Note: the PDK is modified. The flow below ran on IHP SG13G2 with a modified .lib file, in which the cells' delays, pin capacitances and power were randomly rescaled. The results are therefore not those of the original IHP SG13G2. The other PDK files (.lef, .gds, wire RC) are unchanged.

===== config.mk =====
export PLATFORM = ihp-sg13g2
export DESIGN_NAME = uart_cmd_rx
export DESIGN_NICKNAME = d
export VERILOG_FILES = /design/src/rtl/uart_cmd_rx.sv
export SDC_FILE = /design/constraint.sdc
export NUM_CORES = 1
export LEC_CHECK = 0
export ABC_AREA = 1
export BUFFER_PORTS_ARGS = -buffer_cell sg13g2_buf_2
export CAP_MARGIN = 20
export CELL_PAD_IN_SITES_DETAIL_PLACEMENT = 0
export CELL_PAD_IN_SITES_GLOBAL_PLACEMENT = 1
export CORE_MARGIN = 20
export CORE_UTILIZATION = 45
export DETAILED_ROUTE_END_ITERATION = 6
export LIB_FILES = /design/modified/sg13g2_stdcell_typ_1p20V_25C.lib
export PLACE_DENSITY = 0.78
export SLEW_MARGIN = 20
export SYNTH_ARGS = -nofsm -noshare
export SYNTH_HDL_FRONTEND = slang
export SYNTH_SLANG_ARGS = --single-unit

===== constraint.sdc =====
create_clock -name clk -period 3.3 [get_ports clk]
set_clock_uncertainty 0.2 [all_clocks]
set_input_delay 0.165 -clock clk [delete_from_list [all_inputs] [get_ports clk]]
set_output_delay 0.165 -clock clk [all_outputs]
set_load 0.01 [all_outputs]

===== src/rtl/uart_cmd_rx.sv =====
// uart_cmd_rx: drains a UART RX FIFO, hunts for EB 90 command frames, validates LEN/SUM and decodes commands.
// Optional inter-byte timeout is compiled in when UART_CMD_RX_TIMEOUT_EN is defined.
module uart_cmd_rx #(
  parameter logic [15:0] BAUD_DEF    = 16'd8,
  parameter logic [31:0] TIMEOUT_CYC = 32'd110592
) (
  input  logic        clk,
  input  logic        rst,
  input  logic        rx_fifo_empty,
  output logic        rx_fifo_ren,
  input  logic [7:0]  rx_fifo_rdata,
  output logic        cmd_valid,
  output logic [7:0]  cmd_code,
  output logic [31:0] cmd_param,
  output logic        latch_baud,
  output logic [15:0] baud_word,
  output logic        init_adc,
  output logic        cmd_err,
  output logic [15:0] frm_cnt,
  output logic [15:0] err_cnt
);
  localparam int unsigned PAY_W = 32;
  localparam int unsigned CNT_W = 16;
  localparam logic [7:0]  SYNC0    = 8'hEB;
  localparam logic [7:0]  SYNC1    = 8'h90;
  localparam logic [7:0]  CMD_BAUD = 8'h01;
  localparam logic [7:0]  CMD_ADC  = 8'h02;
  localparam logic [7:0]  MAX_LEN  = 8'd4;

  typedef enum logic [2:0] {
    S_HUNT0, S_HUNT1, S_CMD, S_LEN, S_DATA, S_SUM, S_EXEC
  } state_t;

  state_t             state_q, state_d;
  logic               rd_pend_q;
  logic [7:0]         code_q, code_d;
  logic [2:0]         len_q, len_d;
  logic [2:0]         cnt_q, cnt_d;
  logic [7:0]         sum_q, sum_d;
  logic [PAY_W-1:0]   pay_q, pay_d;
  logic               cmd_valid_q, cmd_valid_d;
  logic [7:0]         cmd_code_q, cmd_code_d;
  logic [PAY_W-1:0]   cmd_param_q, cmd_param_d;
  logic               latch_baud_q, latch_baud_d;
  logic [15:0]        baud_q, baud_d;
  logic               init_adc_q, init_adc_d;
  logic               cmd_err_q, cmd_err_d;
  logic [CNT_W-1:0]   frm_cnt_q, frm_cnt_d;
  logic [CNT_W-1:0]   err_cnt_q, err_cnt_d;
  logic               in_frame_c;
  logic               timeout_c;

  assign in_frame_c  = (state_q == S_CMD) || (state_q == S_LEN) ||
                       (state_q == S_DATA) || (state_q == S_SUM);
  assign rx_fifo_ren = !rx_fifo_empty && !rd_pend_q && (state_q != S_EXEC);

`ifdef UART_CMD_RX_TIMEOUT_EN
  // Gap counter: cycles since the last consumed byte while a frame is open.
  logic [31:0] gap_q, gap_d;
  assign gap_d     = (in_frame_c && !rd_pend_q) ? gap_q + 32'd1 : 32'd0;
  assign timeout_c = in_frame_c && !rd_pend_q && (gap_q == TIMEOUT_CYC);

  always_ff @(posedge clk or posedge rst) begin
    if (rst) gap_q <= '0;
    else     gap_q <= gap_d;
  end
`else
  // Partial frames wait forever; TIMEOUT_CYC has no effect in this build.
  assign timeout_c = 1'b0 & (TIMEOUT_CYC != 32'd0);
`endif

  always_ff @(posedge clk or posedge rst) begin
    if (rst) begin
      state_q      <= S_HUNT0;
      rd_pend_q    <= 1'b0;
      code_q       <= '0;
      len_q        <= '0;
      cnt_q        <= '0;
      sum_q        <= '0;
      pay_q        <= '0;
      cmd_valid_q  <= 1'b0;
      cmd_code_q   <= '0;
      cmd_param_q  <= '0;
      latch_baud_q <= 1'b0;
      baud_q       <= BAUD_DEF;
      init_adc_q   <= 1'b0;
      cmd_err_q    <= 1'b0;
      frm_cnt_q    <= '0;
      err_cnt_q    <= '0;
    end else begin
      state_q      <= state_d;
      rd_pend_q    <= rx_fifo_ren;
      code_q       <= code_d;
      len_q        <= len_d;
      cnt_q        <= cnt_d;
      sum_q        <= sum_d;
      pay_q        <= pay_d;
      cmd_valid_q  <= cmd_valid_d;
      cmd_code_q   <= cmd_code_d;
      cmd_param_q  <= cmd_param_d;
      latch_baud_q <= latch_baud_d;
      baud_q       <= baud_d;
      init_adc_q   <= init_adc_d;
      cmd_err_q    <= cmd_err_d;
      frm_cnt_q    <= frm_cnt_d;
      err_cnt_q    <= err_cnt_d;
    end
  end

  always_comb begin
    logic good, bad;
    state_d      = state_q;
    code_d       = code_q;
    len_d        = len_q;
    cnt_d        = cnt_q;
    sum_d        = sum_q;
    pay_d        = pay_q;
    cmd_valid_d  = 1'b0;
    cmd_code_d   = cmd_code_q;
    cmd_param_d  = cmd_param_q;
    latch_baud_d = 1'b0;
    baud_d       = baud_q;
    init_adc_d   = 1'b0;
    cmd_err_d    = 1'b0;
    frm_cnt_d    = frm_cnt_q;
    err_cnt_d    = err_cnt_q;
    good         = 1'b0;
    bad          = timeout_c;

    // A byte is consumed in the cycle after its read (rd_pend_q).
    case (state_q)
      S_HUNT0: if (rd_pend_q && rx_fifo_rdata == SYNC0) state_d = S_HUNT1;
      S_HUNT1: if (rd_pend_q) begin
        if (rx_fifo_rdata == SYNC1)      state_d = S_CMD;
        else if (rx_fifo_rdata != SYNC0) state_d = S_HUNT0;
      end
      S_CMD: if (rd_pend_q) begin
        code_d  = rx_fifo_rdata;
        sum_d   = rx_fifo_rdata;
        pay_d   = '0;
        state_d = S_LEN;
      end
      S_LEN: if (rd_pend_q) begin
        sum_d = sum_q + rx_fifo_rdata;
        len_d = rx_fifo_rdata[2:0];
        cnt_d = rx_fifo_rdata[2:0];
        if (rx_fifo_rdata > MAX_LEN)     bad = 1'b1;
        else if (rx_fifo_rdata == 8'd0)  state_d = S_SUM;
        else                             state_d = S_DATA;
      end
      S_DATA: if (rd_pend_q) begin
        pay_d = {pay_q[PAY_W-9:0], rx_fifo_rdata};
        sum_d = sum_q + rx_fifo_rdata;
        cnt_d = cnt_q - 3'd1;
        if (cnt_q == 3'd1) state_d = S_SUM;
      end
      S_SUM: if (rd_pend_q) begin
        if (rx_fifo_rdata == sum_q) begin
          good    = 1'b1;
          state_d = S_EXEC;
        end else begin
          bad = 1'b1;
        end
      end
      S_EXEC:  state_d = S_HUNT0;
      default: state_d = S_HUNT0;
    endcase

    if (bad) begin
      state_d   = S_HUNT0;
      cmd_err_d = 1'b1;
      err_cnt_d = err_cnt_q + CNT_W'(1);
    end

    if (good) begin
      cmd_valid_d = 1'b1;
      cmd_code_d  = code_q;
      cmd_param_d = pay_q;
      frm_cnt_d   = frm_cnt_q + CNT_W'(1);
      if (code_q == CMD_BAUD && len_q == 3'd2) begin
        baud_d       = pay_q[15:0];
        latch_baud_d = 1'b1;
      end
      if (code_q == CMD_ADC) init_adc_d = 1'b1;
    end
  end

  assign cmd_valid  = cmd_valid_q;
  assign cmd_code   = cmd_code_q;
  assign cmd_param  = cmd_param_q;
  assign latch_baud = latch_baud_q;
  assign baud_word  = baud_q;
  assign init_adc   = init_adc_q;
  assign cmd_err    = cmd_err_q;
  assign frm_cnt    = frm_cnt_q;
  assign err_cnt    = err_cnt_q;
endmodule


===== ihp-sg13g2_excerpts/config.mk =====
# Some lines of ihp-sg13g2/config.mk
# The design's config.mk overrides what is set with ?=.
export DONT_USE_CELLS += \
sg13g2_lgcp_1 \
sg13g2_sighold \
sg13g2_slgcp_1 \
sg13g2_dfrbp_2
export IO_PLACER_V ?= Metal2
export IO_PLACER_H ?= Metal3
export MIN_ROUTING_LAYER    ?= Metal2
export MAX_ROUTING_LAYER    ?= Metal5

===== ihp-sg13g2_excerpts/tech.lef =====
# Some lines of ihp-sg13g2/lef/sg13g2_tech.lef
LAYER Metal2
  TYPE ROUTING ;
  DIRECTION VERTICAL ;
  PITCH 0.48 ;
  WIDTH 0.20 ;
END Metal2
LAYER Metal3
  TYPE ROUTING ;
  DIRECTION HORIZONTAL ;
  PITCH 0.42 ;
  WIDTH 0.20 ;
END Metal3
LAYER Metal4
  TYPE ROUTING ;
  DIRECTION VERTICAL ;
  PITCH 0.48 ;
  WIDTH 0.20 ;
END Metal4
LAYER Metal5
  TYPE ROUTING ;
  DIRECTION HORIZONTAL ;
  PITCH 0.42 ;
  WIDTH 0.20 ;
END Metal5
# Some lines of ihp-sg13g2/lef/sg13g2_stdcell.lef
SITE CoreSite
  CLASS CORE ;
  SIZE 0.48 BY 3.78 ;
END CoreSite

===== ihp-sg13g2_excerpts/setRC.tcl =====
# Some lines of ihp-sg13g2/setRC.tcl
# Resistance in kohm and capacitance in pF, per um of wire. Final timing uses extracted values instead.
set_layer_rc -layer Metal2 -resistance 2.53519E-03 -capacitance 1.69121E-04
set_layer_rc -layer Metal3 -resistance 1.54329E-03 -capacitance 1.82832E-04
set_layer_rc -layer Metal4 -resistance 6.31424E-04 -capacitance 1.66454E-04
set_layer_rc -layer Metal5 -resistance 6.84051E-04 -capacitance 8.57431E-05
set_wire_rc -signal -resistance 2.07259E-03 -capacitance 1.73072E-04
set_wire_rc -clock -resistance 2.48603E-03 -capacitance 1.44812E-04

===== ihp-sg13g2_excerpts/modified/cells.lib =====
/* modified .lib (not the original values) */
/* An excerpt, not the whole library; the values are the modified ones that the flow read. It holds,
   for a selection of cell families, the type with the most total area after synthesis of run 1.
   Some cells of the worst setup path after layout of run 1 are included. Some of that path's arcs
   have their delay table, with only the index points near the path's slews and loads. Of an arc's
   conditions, only those that set its delay on the path are kept. Further tables are examples, with
   their first few index points only. Other cells, attributes and tables are omitted. */
/* /design/modified/sg13g2_stdcell_typ_1p20V_25C.lib (modified) */
library (sg13g2_stdcell_typ_1p20V_25C) {
  delay_model : table_lookup;
  capacitive_load_unit (1,pf);
  leakage_power_unit : "1pW";
  time_unit : "1ns";
  voltage_unit : "1V";
  input_threshold_pct_fall : 50;
  input_threshold_pct_rise : 50;
  nom_voltage : 1.2;
  output_threshold_pct_fall : 50;
  output_threshold_pct_rise : 50;
  slew_lower_threshold_pct_fall : 20;
  slew_lower_threshold_pct_rise : 20;
  slew_upper_threshold_pct_fall : 80;
  slew_upper_threshold_pct_rise : 80;
  power_lut_template (POWER_7x7ds1) {
    variable_1 : input_transition_time;
    variable_2 : total_output_net_capacitance;
  }
  lu_table_template (TIMING_DELAY_7x7ds1) {
    variable_1 : input_net_transition;
    variable_2 : total_output_net_capacitance;
  }
  power_lut_template (passive_POWER_7x1ds1) {
    variable_1 : input_transition_time;
  }
  cell (sg13g2_a21oi_1) {
    area : 9.072;
    cell_leakage_power : 141.951;
    pin (Y) {
      direction : "output";
      function : "!((A1*A2)+B1)";
      timing () {
        related_pin : "A1";
        timing_sense : negative_unate;
        timing_type : combinational;
        cell_rise (TIMING_DELAY_7x7ds1) {
          index_1 ("0.0186, 0.0966");
          index_2 ("0.001, 0.0234");
          values ( \
            "0.0417501, 0.159046", \
            "0.0646565, 0.187934" \
          );
        }
      }
    }
    pin (A1) {
      direction : "input";
      capacitance : 0.00250155;
    }
    pin (A2) {
      direction : "input";
      capacitance : 0.00253108;
    }
    pin (B1) {
      direction : "input";
      capacitance : 0.00238898;
    }
  }
  cell (sg13g2_and2_1) {
    area : 9.072;
    pin (X) {
      direction : "output";
      function : "(A*B)";
      timing () {
        related_pin : "B";
        timing_sense : positive_unate;
        timing_type : combinational;
        cell_fall (TIMING_DELAY_7x7ds1) {
          index_1 ("0.0966, 0.174");
          index_2 ("0.001, 0.0234");
          values ( \
            "0.0944449, 0.150366", \
            "0.117236, 0.174465" \
          );
        }
      }
    }
    pin (A) {
      direction : "input";
      capacitance : 0.00231373;
    }
    pin (B) {
      direction : "input";
      capacitance : 0.00230787;
    }
  }
  cell (sg13g2_and3_1) {
    area : 12.7008;
    cell_leakage_power : 337.323;
    pin (X) {
      direction : "output";
      function : "(A*B*C)";
    }
    pin (A) {
      direction : "input";
      capacitance : 0.00230751;
    }
    pin (B) {
      direction : "input";
      capacitance : 0.00228811;
    }
    pin (C) {
      direction : "input";
      capacitance : 0.00229546;
    }
  }
  cell (sg13g2_buf_1) {
    area : 7.2576;
    cell_leakage_power : 266.967;
    pin (X) {
      direction : "output";
      function : "A";
    }
    pin (A) {
      direction : "input";
      capacitance : 0.0026029;
    }
  }
  cell (sg13g2_buf_2) {
    area : 9.072;
    pin (X) {
      direction : "output";
      function : "A";
      timing () {
        related_pin : "A";
        timing_sense : positive_unate;
        timing_type : combinational;
        cell_fall (TIMING_DELAY_7x7ds1) {
          index_1 ("0.0186, 0.0966");
          index_2 ("0.001, 0.0468");
          values ( \
            "0.0463963, 0.0931517", \
            "0.0739698, 0.121713" \
          );
        }
      }
    }
    pin (A) {
      direction : "input";
      capacitance : 0.00301215;
    }
  }
  cell (sg13g2_dfrbpq_1) {
    area : 48.9888;
    cell_leakage_power : 678.986;
    pin (Q) {
      direction : "output";
      function : "IQ";
      timing () {
        related_pin : "CLK";
        timing_sense : non_unate;
        timing_type : rising_edge;
        cell_rise (TIMING_DELAY_7x7ds1) {
          index_1 ("0.0186, 0.0966");
          index_2 ("0.001, 0.0234, 0.039");
          values ( \
            "0.109418, 0.155089, 0.18541", \
            "0.135718, 0.181791, 0.212194" \
          );
        }
      }
    }
    pin (CLK) {
      direction : "input";
      capacitance : 0.00299125;
      internal_power () {
        rise_power (passive_POWER_7x1ds1) {
          index_1 ("0.0186, 0.0966, 0.174");
          values ( \
            "0.0150236, 0.0144983, 0.0145342" \
          );
        }
      }
    }
    pin (D) {
      direction : "input";
      capacitance : 0.00153319;
    }
    pin (RESET_B) {
      direction : "input";
      capacitance : 0.00549359;
    }
    ff (IQ,IQN) {
      clear : "RESET_B'";
      clocked_on : "CLK";
      next_state : "D";
    }
  }
  cell (sg13g2_dlygate4sd3_1) {
    area : 16.3296;
    pin (X) {
      direction : "output";
      function : "A";
      timing () {
        related_pin : "A";
        timing_sense : positive_unate;
        timing_type : combinational;
        cell_fall (TIMING_DELAY_7x7ds1) {
          index_1 ("0.0186, 0.0966");
          index_2 ("0.001, 0.0234");
          values ( \
            "0.272787, 0.33216", \
            "0.305577, 0.364931" \
          );
        }
      }
    }
    pin (A) {
      direction : "input";
      capacitance : 0.00172701;
    }
  }
  cell (sg13g2_inv_1) {
    area : 5.4432;
    cell_leakage_power : 94.5048;
    pin (Y) {
      direction : "output";
      function : "!(A)";
      timing () {
        related_pin : "A";
        timing_sense : negative_unate;
        timing_type : combinational;
        cell_rise (TIMING_DELAY_7x7ds1) {
          index_1 ("0.0186, 0.0966");
          index_2 ("0.001, 0.0234");
          values ( \
            "0.0164518, 0.0679175", \
            "0.0318667, 0.101903" \
          );
        }
      }
    }
    pin (A) {
      direction : "input";
      capacitance : 0.00329757;
    }
  }
  cell (sg13g2_mux2_1) {
    area : 18.144;
    cell_leakage_power : 576.433;
    pin (X) {
      direction : "output";
      function : "(!S*A0)+(S*A1)";
      timing () {
        related_pin : "A0";
        timing_sense : positive_unate;
        timing_type : combinational;
        cell_rise (TIMING_DELAY_7x7ds1) {
          index_1 ("0.0186, 0.0966");
          index_2 ("0.001, 0.0234");
          values ( \
            "0.0769849, 0.1458", \
            "0.111591, 0.18073" \
          );
        }
      }
    }
    pin (A0) {
      direction : "input";
      capacitance : 0.00239127;
    }
    pin (A1) {
      direction : "input";
      capacitance : 0.00248076;
    }
    pin (S) {
      direction : "input";
      capacitance : 0.00434327;
    }
  }
  cell (sg13g2_nand2_1) {
    area : 7.2576;
    cell_leakage_power : 129.181;
    pin (Y) {
      direction : "output";
      function : "!(A*B)";
      internal_power () {
        related_pin : "B";
        rise_power (POWER_7x7ds1) {
          index_1 ("0.0186, 0.0966");
          index_2 ("0.001, 0.0234, 0.039");
          values ( \
            "0.00343349, 0.00369318, 0.00364974", \
            "0.00316497, 0.00345357, 0.00346272" \
          );
        }
      }
    }
    pin (A) {
      direction : "input";
      capacitance : 0.00300137;
    }
    pin (B) {
      direction : "input";
      capacitance : 0.00309724;
    }
  }
  cell (sg13g2_nand2b_1) {
    area : 9.072;
    pin (Y) {
      direction : "output";
      function : "!(!A_N*B)";
      timing () {
        related_pin : "A_N";
        timing_sense : positive_unate;
        timing_type : combinational;
        cell_fall (TIMING_DELAY_7x7ds1) {
          index_1 ("0.0186, 0.0966");
          index_2 ("0.001, 0.0234");
          values ( \
            "0.0526263, 0.133296", \
            "0.0796808, 0.160849" \
          );
        }
      }
    }
    pin (A_N) {
      direction : "input";
      capacitance : 0.00233187;
    }
    pin (B) {
      direction : "input";
      capacitance : 0.00314638;
    }
  }
  cell (sg13g2_nor2_1) {
    area : 7.2576;
    cell_leakage_power : 160.042;
    pin (Y) {
      direction : "output";
      function : "!(A+B)";
    }
    pin (A) {
      direction : "input";
      capacitance : 0.00325353;
    }
    pin (B) {
      direction : "input";
      capacitance : 0.00312339;
    }
  }
  cell (sg13g2_nor3_2) {
    area : 16.3296;
    pin (Y) {
      direction : "output";
      function : "!(A+B+C)";
      timing () {
        related_pin : "C";
        timing_sense : negative_unate;
        timing_type : combinational;
        cell_rise (TIMING_DELAY_7x7ds1) {
          index_1 ("0.0186, 0.0966");
          index_2 ("0.001, 0.0468");
          values ( \
            "0.0467609, 0.256061", \
            "0.0702227, 0.285667" \
          );
        }
      }
    }
    pin (A) {
      direction : "input";
      capacitance : 0.00616287;
    }
    pin (B) {
      direction : "input";
      capacitance : 0.00615443;
    }
    pin (C) {
      direction : "input";
      capacitance : 0.00596188;
    }
  }
  cell (sg13g2_o21ai_1) {
    area : 9.072;
    cell_leakage_power : 305.202;
    pin (Y) {
      direction : "output";
      function : "!((A1+A2)*B1)";
      timing () {
        related_pin : "A1";
        timing_sense : negative_unate;
        timing_type : combinational;
        cell_rise (TIMING_DELAY_7x7ds1) {
          index_1 ("0.0186, 0.0966, 0.174");
          index_2 ("0.001, 0.0234, 0.039");
          values ( \
            "0.0427786, 0.143121, 0.21183", \
            "0.0610229, 0.16386, 0.23275", \
            "0.0728858, 0.18161, 0.250751" \
          );
        }
      }
      internal_power () {
        related_pin : "B1";
        rise_power (POWER_7x7ds1) {
          index_1 ("0.0186, 0.0966, 0.174");
          index_2 ("0.001, 0.0234, 0.039");
          values ( \
            "0.00246838, 0.00321691, 0.0032058", \
            "0.00224484, 0.0028729, 0.0029297", \
            "0.00246096, 0.00266206, 0.0028608" \
          );
        }
      }
    }
    pin (A1) {
      direction : "input";
      capacitance : 0.00276467;
    }
    pin (A2) {
      direction : "input";
      capacitance : 0.00273929;
    }
    pin (B1) {
      direction : "input";
      capacitance : 0.0026319;
    }
  }
  cell (sg13g2_xnor2_1) {
    area : 14.5152;
    cell_leakage_power : 249.302;
    pin (Y) {
      direction : "output";
      function : "!(A^B)";
    }
    pin (A) {
      direction : "input";
      capacitance : 0.00455365;
    }
    pin (B) {
      direction : "input";
      capacitance : 0.00412153;
    }
  }
  cell (sg13g2_xor2_1) {
    area : 14.5152;
    pin (X) {
      direction : "output";
      function : "(A^B)";
      timing () {
        related_pin : "B";
        timing_sense : positive_unate;
        timing_type : combinational;
        when : "!A";
        cell_fall (TIMING_DELAY_7x7ds1) {
          index_1 ("0.0186, 0.0966");
          index_2 ("0.001, 0.0234");
          values ( \
            "0.0655812, 0.11492", \
            "0.0908642, 0.141373" \
          );
        }
      }
    }
    pin (A) {
      direction : "input";
      capacitance : 0.00465367;
    }
    pin (B) {
      direction : "input";
      capacitance : 0.00415984;
    }
  }
}

Results with the modified .lib:
# Yosys cells after proc, flatten, opt, wreduce, memory -nomap -nowiden
# Index checks and enable logic that the tools add are counted.
dict set report word_totals {
  rom_bits 0
  ram_bits 0
  output_inout_bits 93
  reg_bits 150
  mem_count 0
  wordCells 105
  in_bits 11
  latchBits 0
}
dict set report classes {
  bitwise_logic 0
  n_shift 0
  magnitude_cmp 1
  n_eq_ne 28
  multipliers 0
  mux 37
  add_sub_neg 4
  reduce_logical 19
  div 0
}
# operator count
set op_table {}
lappend op_table {{two-way mux 32 bit} 2}
lappend op_table {{one-hot mux 32 bit (2 select lines)} 1}
lappend op_table {{two-way mux 3 bit} 14}
lappend op_table {{adder 16 x 1 -> 16 bit, second input constant} 2}
lappend op_table {{one-hot mux 3 bit (6 select lines)} 1}
lappend op_table {{equality test 8 bit, second input constant} 2}
lappend op_table {{two-way mux 8 bit} 2}
lappend op_table {{one-hot mux 8 bit (2 select lines)} 1}
lappend op_table {{inequality test 3 x 2 -> 1 bit, second input constant} 5}
lappend op_table {{two-way mux 1 bit} 14}
lappend op_table {{AND reduction 10 bit} 1}
lappend op_table {{equality test 3 x 2 -> 1 bit, second input constant} 3}
lappend op_table {{inequality test 3 bit, second input constant} 3}
lappend op_table {{AND reduction 3 bit} 3}
lappend op_table {{adder 8 bit} 1}
lappend op_table {{equality test 8 x 1 -> 1 bit, second input constant} 1}
lappend op_table {{equality test 8 x 2 -> 1 bit, second input constant} 1}
lappend op_table {{equality test 8 bit} 1}
lappend op_table {{greater-than comparator 8 x 3 -> 1 bit, second input constant} 1}
lappend op_table {{logical NOT 8 bit} 1}
lappend op_table {{inequality test 8 bit, second input constant} 1}
lappend op_table {{equality test 3 x 1 -> 1 bit, second input constant} 2}
lappend op_table {{equality test 3 bit, second input constant} 2}
lappend op_table {{inequality test 2 bit, second input constant} 3}
lappend op_table {{12 further kinds} 21}

# Depth between registers and ports, before layout
# Gate-level depths: netlist of run 1.
dict set report logic_depth {
  ltp_word 6
  mapped_depth 14
  ltp_nobuf 12
}

# Worst setup path after synthesis of run 1
# Ideal clock, no wire load.
dict set report synth_path {
  path_type {input-to-reg}
  from {input port rx_fifo_rdata[1]}
  to {register frm_cnt_q[15], in the netlist frm_cnt[15]}
  setup_ns 0.084
  arrival_ns 0.982
  setup_slack_ns 2.034
  required_ns 3.016
  cell_stages 11
  path_buffers 2
  path_cell_list {buf_8 -> xnor2_1 -> nand2_1 -> nor3_2 -> nand3_1 -> buf_4 -> nor2_2 -> nand4_1 -> nor2b_2 -> nand2_1 -> xnor2_1}
}
dict set report synth_between {
  elab_chain_cells 4
}
# item line
set synth_rtl {}
lappend synth_rtl {{from (decl)} 11} ;# input logic [7:0] rx_fifo_rdata,
lappend synth_rtl {{equality test 8 bit} 158} ;# if (rx_fifo_rdata == sum_q) begin
lappend synth_rtl {{two-way mux 1 bit} 158}
lappend synth_rtl {{two-way mux 1 bit} 157} ;# S_SUM: if (rd_pend_q) begin
lappend synth_rtl {{two-way mux 1 bit} 131} ;# case (state_q)
lappend synth_rtl {{to (signal assigned)} 105} ;# frm_cnt_q <= frm_cnt_d;
lappend synth_rtl {{to (decl)} 48} ;# logic [CNT_W-1:0] frm_cnt_q, frm_cnt_d;
# Every way passes these cells.
# A chain may end at the register's enable or synchronous reset.

# Final worst setup path of run 1
dict set report layout_path {
  from {input port rx_fifo_rdata[4]}
  to {register frm_cnt_q[4], in the netlist frm_cnt[4]}
}
# Same word-level chain as after synthesis.

# The excerpt's cells in the synthesized netlist of run 1
# lib_cell count area_um2
set synth_cells_by_type {}
lappend synth_cells_by_type {dfrbpq_1 150 7348.3}
lappend synth_cells_by_type {o21ai_1 120 1088.6}
lappend synth_cells_by_type {nand2_1 142 1030.6}
lappend synth_cells_by_type {inv_1 85 462.7}
lappend synth_cells_by_type {xnor2_1 22 319.3}
lappend synth_cells_by_type {xor2_1 13 188.7}
lappend synth_cells_by_type {nor2_1 24 174.2}
lappend synth_cells_by_type {a21oi_1 19 172.4}
lappend synth_cells_by_type {buf_1 23 166.9}
lappend synth_cells_by_type {mux2_1 6 108.9}
lappend synth_cells_by_type {nor3_2 3 49.0}
lappend synth_cells_by_type {and3_1 2 25.4}
lappend synth_cells_by_type {nand2b_1 2 18.1}
lappend synth_cells_by_type {and2_1 1 9.1}
lappend synth_cells_by_type {buf_2 1 9.1}
lappend synth_cells_by_type {{types not in the excerpt (14)} 61 676.5}
lappend synth_cells_by_type {total 674 11847.8}

# Cell delays on the worst setup path of the routed design of run 1
# Loads are pin plus wire capacitance. Wire resistance can move a delay away from a plain table lookup.
dict set report layout_launch {
  path_type {input-to-reg}
  port_arrival_ns 0.1650
}
# lib_cell arc edge_in_out input_wire_delay_ns input_transition_ns load_cap_pF arc_delay_ns t_out_ns
set layout_path_arcs {}
lappend layout_path_arcs {dlygate4sd3_1 {A to X} {fall to fall} 0.0000 0.0001 0.0056 0.2771 0.4421}
lappend layout_path_arcs {buf_2 {A to X} {fall to fall} 0.0001 0.0334 0.0204 0.0714 0.5136}
lappend layout_path_arcs {xor2_1 {B to X} {fall to fall} 0.0001 0.0329 0.0142 0.0993 0.6130}
lappend layout_path_arcs {nand2b_1 {A_N to Y} {fall to fall} 0.0001 0.0808 0.0093 0.1042 0.7173}
lappend layout_path_arcs {nor3_2 {C to Y} {fall to rise} 0.0001 0.0614 0.0077 0.0906 0.8080}
lappend layout_path_arcs {nand3_1 {A to Y} {rise to fall} 0.0001 0.0893 0.0236 0.1801 0.9882}
lappend layout_path_arcs {buf_1 {A to X} {fall to fall} 0.0008 0.1782 0.0308 0.1374 1.1263}
lappend layout_path_arcs {buf_1 {A to X} {fall to fall} 0.0000 0.0777 0.0254 0.1048 1.2312}
lappend layout_path_arcs {nor2_1 {B to Y} {fall to rise} 0.0007 0.0648 0.0221 0.1824 1.4143}
lappend layout_path_arcs {nand3_1 {A to Y} {rise to fall} 0.0004 0.2047 0.0083 0.1230 1.5377}
lappend layout_path_arcs {and2_1 {B to X} {fall to fall} 0.0001 0.0972 0.0023 0.0979 1.6357}
dict set report layout_path_end {
  arrival_ns 1.6357
  required_ns 3.3039
  setup_slack_ns 1.6682
}

Results with the modified .lib:
==> reports/metrics.cfg, run 1 <==
[final_layout]
layout-drive-gt1-share_pct = 19.2
nets = 895
area_growth_pct = 26.4
utilization_pct = 58.3
fillers = 1356
final_common_cell = dfrbpq_1
final_cell_mix = dfrbpq_1, nand2_1, o21ai_1
antenna_cells = 0

[yosys]
syn_inst = 674
synthesis.area_um2 = 11800
seq_area_frac_synth_pct = 62.0
syn_nets = 685
yosys_warnings = 1
avgSynthCellArea_um2 = 17.6
synth_cell_types = 29
ys.flop_type = dfrbpq_1
synth-seq-cells = 150

[worst_setup_path]
reg2reg_from = state_q[1]
crit_fanout = 8
rr_endpoint = sum_q[7]
rr_worst_depth = 9
critPathRequiredTime_ns = 3.30
crit_path_start = rx_fifo_rdata[4]
end_kind = flip-flop
rrSetupSlack_ns = 1.68
worst_setup_path_start_kind = input pin
cp.arrival_ns = 1.64
criticalPathCategory = in -> reg

[power_and_ir_drop]
internal-power_mw = 4.95
ir_worst_vdd_uv = 3420
p_switching_mw = 0.818
p_leak_nw = 1590
pwr-share-clk_pct = 37.3
p_per_area_nw_per_um2 = 385
power_mw = 5.77
pwr-share-comb_pct = 3.6
power_switching_share_pct = 14.2
pwr-share-seq_pct = 59.1

[clocking]
cts_made_buffers = 49
h-tree-depth = 5
cts_tree = built
clk_path_buf_depth = 3
cts_root_buffer = buf_8
cts_sinks = 150
clkTransAtPathRegs_ns = 0.02
worstSkewPairLatency_ns = 0.28
cts_resized = 0

[die]
fp.dieW_um = 202
die_y_um = 202
num_tap_cells = 0
die-area_um2 = 40900
fp-row-count = 42
core_um2 = 25700
ios = 104
start_util_pct = 46.1

[sta]
rsz0062_at_grt = false
period_needed_ns = 1.63
hold_viol_final = 6
finalSetupTns_ns = 0
hold-worst-slack_ns = -0.00383
fmax_mhz = 613
worst_slew_pin_slew_ns = 0.413
worst_slew_margin_rel_pct = 83.5
drv_slew = 0
drv_fanout = 1
finalCritPeriodShare_pct = 49.4
setup_violations = 0

[placed_design]
gp_congestion = 0.512
portBuffers = 103
dp_hpwl_mm = 17.6

[route]
dr.pass1.iters = 4
num_vias = 5165
routed_wl_mm = 23.1
drt-initial-drc-count = 222
vias_per_cell = 5.79
wl_metal2_mm = 13.2
dr_wl_metal4_um = 412
antenna_left = 0
highest_layer = Metal4
drc_errors = 0
wl_per_cell_um = 25.9
routed-wl-metal3_mm = 9.47

[status]
violations = negative hold slack, max-fanout violations
status = finished with violations

[grt]
grt_max_degree = 17
globalRouteTotalUtil_pct = 7.57
grt_pass1_vias = 5385
grt_overflow_total = 0
grt_pass1_wl_mm = 36.4
grt_antenna_before_repair = 0

[hold_path]
min_to = cmd_param[29]
hp-start = cmd_param[29]
worstHoldPathType = reg -> reg
hold_path_depth = 2

[flow_run]
timing.max_cap.violations = 0

-- what timing repair did --
| action | CTS | global route |
|---|---|---|
| hold buffers | 29 | 0 |
| hold endpoints to repair | 51 | 0 |
| setup buffers | 0 | 0 |
-- synth_stat cells, types with 2 or more instances --
| master | count | area [µm²] |
|---|---|---|
| xor2_1 | 13 | 189 |
| nor2b_1 | 6 | 54.4 |
| nor2_1 | 24 | 174 |
| a21o_1 | 2 | 25.4 |
| nor2_2 | 4 | 43.5 |
| nand3_1 | 17 | 154 |
| a21oi_1 | 19 | 172 |
| buf_1 | 23 | 167 |
| nand2b_1 | 2 | 18.1 |
| nor3_1 | 7 | 63.5 |
| and3_1 | 2 | 25.4 |
| nand4_1 | 7 | 76.2 |
| nor3_2 | 3 | 49.0 |
| buf_8 | 4 | 94.3 |
| nand2_1 | 142 | 1030 |
| nand3b_1 | 2 | 25.4 |
| o21ai_1 | 120 | 1090 |
| mux2_1 | 6 | 109 |
| a22oi_1 | 7 | 75.9 |
| inv_1 | 85 | 463 |
| xnor2_1 | 22 | 319 |
| dfrbpq_1 | 150 | 7350 |
-- stage by stage --
stage	setup slack, ns	area (µm²)	hold WS (ns)	cells
finish	1.67	15000	-0.00383	892
global placement	1.71	12900	-0.0124	804
CTS	1.67	15000	0.000161	892
detailed placement	1.65	12900	-0.00930	804
floorplan	0.690	11800	-0.0192	674
global route	1.47	15000	0.00574	892
-- worst max-delay path by stage --
stage,endpoint,slack [ns]
floorplan,baud_word[0],0.69
global placement,frm_cnt[4],1.71
detailed placement,frm_cnt[4],1.65
CTS,frm_cnt[4],1.67
global route,sum_q[7],1.47
finish,frm_cnt[4],1.67
-- critical path, cell delays in order --
cell           delay, ns
dlygate4sd3_1       0.28
buf_2               0.07
xor2_1              0.10
nand2b_1            0.10
nor3_2              0.09
nand3_1             0.18
buf_1               0.14
buf_1               0.10
nor2_1              0.18
nand3_1             0.12
and2_1              0.10
-- area by class of cell --
class                           instances  area (µm²)  area share, %
Clock buffer                           59        1590           10.7
Inverter                               85         463           3.09
Multi-Input combinational cell        410        3750           25.1
Sequential cell                       150        7350           49.1
Timing Repair Buffer                  188        1810           12.1
-- state kept, by name, indices dropped and copies added, names as in the netlist --
signal,count
code_q,8
frm_cnt,16
cnt_q,3
latch_baud,1
rd_pend_q,1
sum_q,8
baud_word,16
init_adc,1
state_q,3
cmd_err,1
err_cnt,16
len_q,3
cmd_valid,1
pay_q,32
cmd_code,8
cmd_param,32
-- kinds of logic after synthesis --
| group | Yosys count | share of synthesized area, % |
|---|---|---|
| buffers and inverters | 114 | 6.31 |
| XOR/XNOR | 35 | 4.29 |
| AO/OA/AOI/OAI | 148 | 11.5 |
| multiplexers | 6 | 0.919 |
| flip-flops | 150 | 62.0 |
| AND/OR/NAND/NOR | 221 | 15.0 |
-- routing by layer --
metal / vias up / track usage (%)
Metal5: - / 0
Metal4: 0 / 0.0644
Metal3: 72 / 11.2
Metal2: 2356 / 20.0
Metal1: 2737 / -
-- power by group through the flow --
| stage | clock [mW] | combinational [mW] | sequential [mW] |
|---|---|---|---|
| 2_1_floorplan | 0 | 0.142 | 3.44 |
| 6_report | 2.16 | 0.206 | 3.41 |
| 3_3_place_gp | 0 | 0.176 | 3.43 |
| 3_5_place_dp | 0 | 0.184 | 3.43 |
| 5_1_grt | 2.26 | 0.228 | 3.41 |
| 4_1_cts | 2.17 | 0.206 | 3.41 |
(Power assumes the default switching activity.)
==> run 2, diff against run 1 <==
- ABC_AREA: 1 -> 0
- CORE_UTILIZATION: 45 -> 47
- PLACE_DENSITY: 0.78 -> 0.79
- clock period: 3.3 -> 1.58 ns (I/O delays scaled with it)
Results with the modified .lib:
==> reports/metrics.cfg, run 2 <==
[status]
status = finished with violations
violations = max-fanout violations

[sta]
setup_violations = 0
hold_viol_final = 0
worst_slew_margin_rel_pct = 90.6
drv_fanout = 1
worst_slew_pin_slew_ns = 0.235
period_needed_ns = 1.55
hold-worst-slack_ns = 0.00219
setup_ws_ns = 0.0318
rsz0062_at_grt = true
finalCritPeriodShare_pct = 98.0
drv_slew = 0
finalSetupTns_ns = 0
fmax_mhz = 646

[worst_setup_path]
crit_fanout = 4
worst_setup_path_start_kind = input pin
critPathRequiredTime_ns = 1.58
cp.arrival_ns = 1.55
end_kind = flip-flop
rr_endpoint = frm_cnt[10]
criticalPathCategory = in -> reg
rrSetupSlack_ns = 0.03
reg2reg_from = sum_q[6]
rr_worst_depth = 10

[yosys]
synthTopCellsByArea = dfrbpq_1, mux2_1, a22oi_1
synthesis.area_um2 = 12100
avgSynthCellArea_um2 = 20.6
syn_inst = 586
yosys_warnings = 1
ys.flop_type = dfrbpq_1
synth-seq-cells = 150
synth_top_cell_area_share_pct = 60.8
syn_nets = 597
seq_area_frac_synth_pct = 60.8
synth_cell_types = 31
synth_common_cells = dfrbpq_1, mux2_1, inv_1, nand2_1, o21ai_1
yosysMostFrequentCell = dfrbpq_1
synth_area_leader_cell = dfrbpq_1

[final_layout]
antenna_cells = 0
fin_area_um2 = 15400
layout.cells.non_filler = 834
layout-drive-gt1-share_pct = 23.4
nets = 837
area_growth_pct = 27.6
final_cell_mix = dfrbpq_1, buf_2, buf_1
final_common_cell = dfrbpq_1

[die]
ios = 104
start_util_pct = 48.8
die-area_um2 = 40100
num_tap_cells = 0
core_um2 = 24800
fp-row-count = 41
fp.dieW_um = 200
die_y_um = 200

[clocking]
cts_tree = built
cts_made_buffers = 49
worstSkewPairLatency_ns = 0.28
clkTransAtPathRegs_ns = 0.02
cts_root_buffer = buf_8
clk_path_buf_depth = 3
cts_sinks = 150
h-tree-depth = 5

[grt]
grt_antenna_before_repair = 0
grt_overflow_total = 0
grt_pass1_wl_mm = 36.1
grt_pass1_vias = 5181
globalRouteTotalUtil_pct = 7.84
grt_max_degree = 17

[placed_design]
portBuffers = 103
dp_hpwl_mm = 17.4
dpl_worst_slack_ns = -0.0622
dpl_cell_area_um2 = 13500
dp.cells = 752
gp_congestion = 0.490

[route]
antenna_left = 0
num_vias = 4980
drt-initial-drc-count = 190
dr.pass1.iters = 4
wl_per_cell_um = 28.0
routed_wl_mm = 23.3
drc_errors = 0
vias_per_cell = 5.97

[flow_run]
timing.max_cap.violations = 0

[power_and_ir_drop]
p_per_area_nw_per_um2 = 772
ir_worst_vdd_uv = 10800
p_leak_nw = 1430

[hold_path]
worstHoldPathType = reg -> reg
hp-start = frm_cnt[14]
hold_path_depth = 1
min_to = frm_cnt[14]

[run 2: cell count changes in the layout (fill, tap and decap cells not counted), sizes merged, moves of 8 or more]
cell and change:
a21o +8, a21oi -9, a22oi +29, buf +53
dlygate4sd3 -16, inv -31, mux2 +59, nand2 -105
nor4 +9, o21ai -83
[run 2: cell families (layout without fill, tap and decap cells)]
| kind of cell | after synthesis | after routing | share of synthesized area (%) |
|---|---|---|---|
| AOI/OAI and AO/OA | 99 | 99 | 8.55 |
| xor gates and xnor gates | 41 | 41 | 4.93 |
| buffers and inverters | 91 | 339 | 5.41 |
| DFF | 150 | 150 | 60.8 |
| muxes | 65 | 65 | 9.77 |
| and+or+nand+nor | 140 | 140 | 10.5 |
[run 2: per-layer routing]
layer,vias up,track usage (%),wire length (µm)
Metal1,2625,-,-
Metal2,2286,20.0,12800
Metal3,69,12.1,10100
Metal4,0,0.145,399
Metal5,-,0,0
[run 2: area by class of cell]
cell class              count  area [µm²]
inverters                  54         296
flip-flops and latches    150        7350
repair buffers            226        2030
fillers                  1214        9360
multi-input cells         345        4140
clock buffers              59        1590
[run 2: metrics by stage]
step | total power, mW | utilization (%)
after floorplan | 7.31 | -
after global placement | 7.40 | 54.3
after detailed placement | 7.41 | 54.3
after CTS | 11.9 | 61.8
after global routing | 12.2 | 62.2
final | 11.9 | 62.2
[run 2: critical path, cell delays in order]
cell and delay, ns:
dlygate4sd3_1 0.28, buf_2 0.06, xor2_1 0.08, nor4_2 0.17, nand3b_1 0.10, buf_4 0.08
nor4_2 0.18, and3_1 0.15, and4_2 0.18, buf_1 0.07, nand2_2 0.05, xnor2_1 0.07
[run 2: repair_timing]
item / CTS / global route
hold buffers: 14 / 0
setup buffers: 0 / 10
gates cloned: 0 / 0
resized for setup: 3 / 14
pin swaps: 0 / 18
setup endpoints to repair: 7 / 26
endpoints found under the hold margin: 60 / 0
[run 2: worst max path at each step]
stage	slack, ns	to	startpoint	cells after the start
global placement	-0.02	frm_cnt[12]	rx_fifo_rdata[6]	10
finish	0.03	frm_cnt[10]	rx_fifo_rdata[6]	12
CTS	0.02	frm_cnt[12]	sum_q[5]	9
global route	-0.04	frm_cnt[13]	sum_q[3]	10
floorplan	0.005	frm_cnt[12]	sum_q[0]	10
detailed placement	-0.06	frm_cnt[12]	rx_fifo_rdata[5]	10
[run 2: power by group]
group / switching (mW) / internal [mW]
Clock: 1.41 / 3.09
Combinational: 0.211 / 0.175
Sequential: 0.0164 / 7.01
Total: 1.64 / 10.3
==> run 3, diff against run 2 <==
- CORE_UTILIZATION: 47 -> 42
- PLACE_DENSITY: 0.79 -> 0.74
- clock period: 1.58 -> 1.3 ns (I/O delays scaled with it)
Results with the modified .lib:
==> reports/metrics.cfg, run 3 (synthesized netlist as in run 2, its figures left out) <==
[die]
ios = 104
num_tap_cells = 0
die-area_um2 = 43900
core_um2 = 28100
start_util_pct = 43.0
fp.dieW_um = 210
die_y_um = 210
fp-row-count = 44

[placed_design]
portBuffers = 103
dpl_worst_slack_ns = -0.290
dp.cells = 773
dp_hpwl_mm = 18.0
gp_congestion = 0.538

[route]
num_vias = 5151
drt-initial-drc-count = 234
routed_wl_mm = 24.1
drc_errors = 0
antenna_left = 0
routed-wl-metal3_mm = 10.3
wl_per_cell_um = 27.6
dr_wl_metal4_um = 482
vias_per_cell = 5.89
dr.pass1.iters = 4
wl_metal2_mm = 13.3

[status]
status = finished with violations
violations = negative hold slack, max-fanout violations, negative setup slack

[clocking]
worstSkewPairLatency_ns = 0.28
clk_path_buf_depth = 3
cts_made_buffers = 49
clkTransAtPathRegs_ns = 0.02
h-tree-depth = 5
cts_tree = built
cts_root_buffer = buf_8
cts_sinks = 150

[hold_path]
min_to = err_cnt[15]
hold_path_depth = 1
hp-start = err_cnt[15]
worstHoldPathType = reg -> reg

[final_layout]
final_common_cell = dfrbpq_1
area_growth_pct = 33.2
layout.cells.non_filler = 874
layout-drive-gt1-share_pct = 28.7
nets = 874
antenna_cells = 0
register_area_um2 = 7360
final_cell_mix = dfrbpq_1, buf_2, buf_1
multi_input_area_um2 = 4230
fillers = 1450

[power_and_ir_drop]
ir_worst_vdd_uv = 11200
p_leak_nw = 1810
p_per_area_nw_per_um2 = 906

[flow_run]
timing.max_cap.violations = 0

[worst_setup_path]
critPathRequiredTime_ns = 1.30
rr_endpoint = baud_word[6]
worst_setup_path_start_kind = flip-flop
rr_worst_depth = 12
criticalPathCategory = reg -> reg
end_kind = flip-flop
reg2reg_from = sum_q[3]
rrSetupSlack_ns = -0.28
crit_fanout = 7
cp.arrival_ns = 1.58

[grt]
grt_pass1_wl_mm = 37.0
grt_antenna_before_repair = 0
globalRouteTotalUtil_pct = 7.26
grt_max_degree = 17
grt_pass1_vias = 5289
grt_overflow_total = 0

[sta]
hold-worst-slack_ns = -0.00563
rsz0062_at_grt = true
setup_ws_ns = -0.282
drv_slew = 0
fmax_mhz = 632
worst_slew_pin_slew_ns = 0.296
worst_slew_margin_rel_pct = 88.2
drv_fanout = 1
finalCritPeriodShare_pct = 122
setup_violations = 72
hold_viol_final = 1
period_needed_ns = 1.58

run 3: cell count changes in the layout (fill, tap and decap cells not counted), sizes merged:
cell | before | now
dlygate4sd3 | 13 | 15
dlygate4sd2 | 1 | 0
buf | 271 | 310
run 3: worst max path at each step:
stage	from	to	depth (start not counted)
6_report	sum_q[3]	baud_word[6]	12
5_1_grt	sum_q[3]	frm_cnt[12]	9
4_1_cts	sum_q[3]	frm_cnt[12]	9
3_5_place_dp	sum_q[3]	frm_cnt[15]	9
3_3_place_gp	sum_q[7]	frm_cnt[15]	9
2_1_floorplan	state_q[2]	err_cnt[15]	10
run 3: layout make-up:
| type | instances | area share (%) |
|---|---|---|
| flip-flops and latches | 150 | 45.7 |
| multi-input cells | 345 | 26.3 |
| repair buffers | 263 | 16.1 |
| clock buffers | 62 | 10.0 |
| inverters | 54 | 1.87 |
run 3: routing by layer:
layer	GRT usage (%)	up-vias	part of all wire, %
Metal1	-	2712	-
Metal4	0	2	2.0
Metal3	11.2	86	43
Metal2	18.7	2351	55
Metal5	0	-	0.021
run 3: power breakdown:
group | total (mW) | internal, mW | switching (mW)
clock | 5.52 | 3.78 | 1.74
sequential | 8.53 | 8.51 | 0.0180
combinational | 0.521 | 0.244 | 0.277
run 3: metrics by stage:
step | cell area, µm² | total power, mW | util [%] | setup TNS (ns)
3_5_place_dp | 13700 | 9.03 | 48.7 | -13.00
6_report | 16100 | 14.6 | 57.3 | -9.28
3_3_place_gp | 13700 | 9.02 | 48.7 | -9.82
5_1_grt | 16100 | 14.9 | 57.3 | -15.87
2_1_floorplan | 12100 | 8.89 | - | -1.76
4_1_cts | 15700 | 14.6 | 55.8 | -10.35
run 3: repair_timing:
| item | in CTS | in global routing |
|---|---|---|
| hold endpoints to repair | 71 | 0 |
| endpoints found under the setup margin | 78 | 126 |
| pin swaps | 13 | 25 |
| resized for setup | 17 | 56 |
| hold buffers | 15 | 0 |
| setup buffers | 9 | 19 |
run 3: worst max-delay path: stages, from the launching register on:
cell and delay, ns:
dfrbpq_1 0.12, xor2_1 0.08, nor4_2 0.22, nand3b_1 0.14, buf_4 0.09, buf_1 0.06, buf_8 0.07, inv_2 0.03
nand3_1 0.08, nand2b_2 0.12, buf_8 0.08, buf_4 0.07, mux2_1 0.13
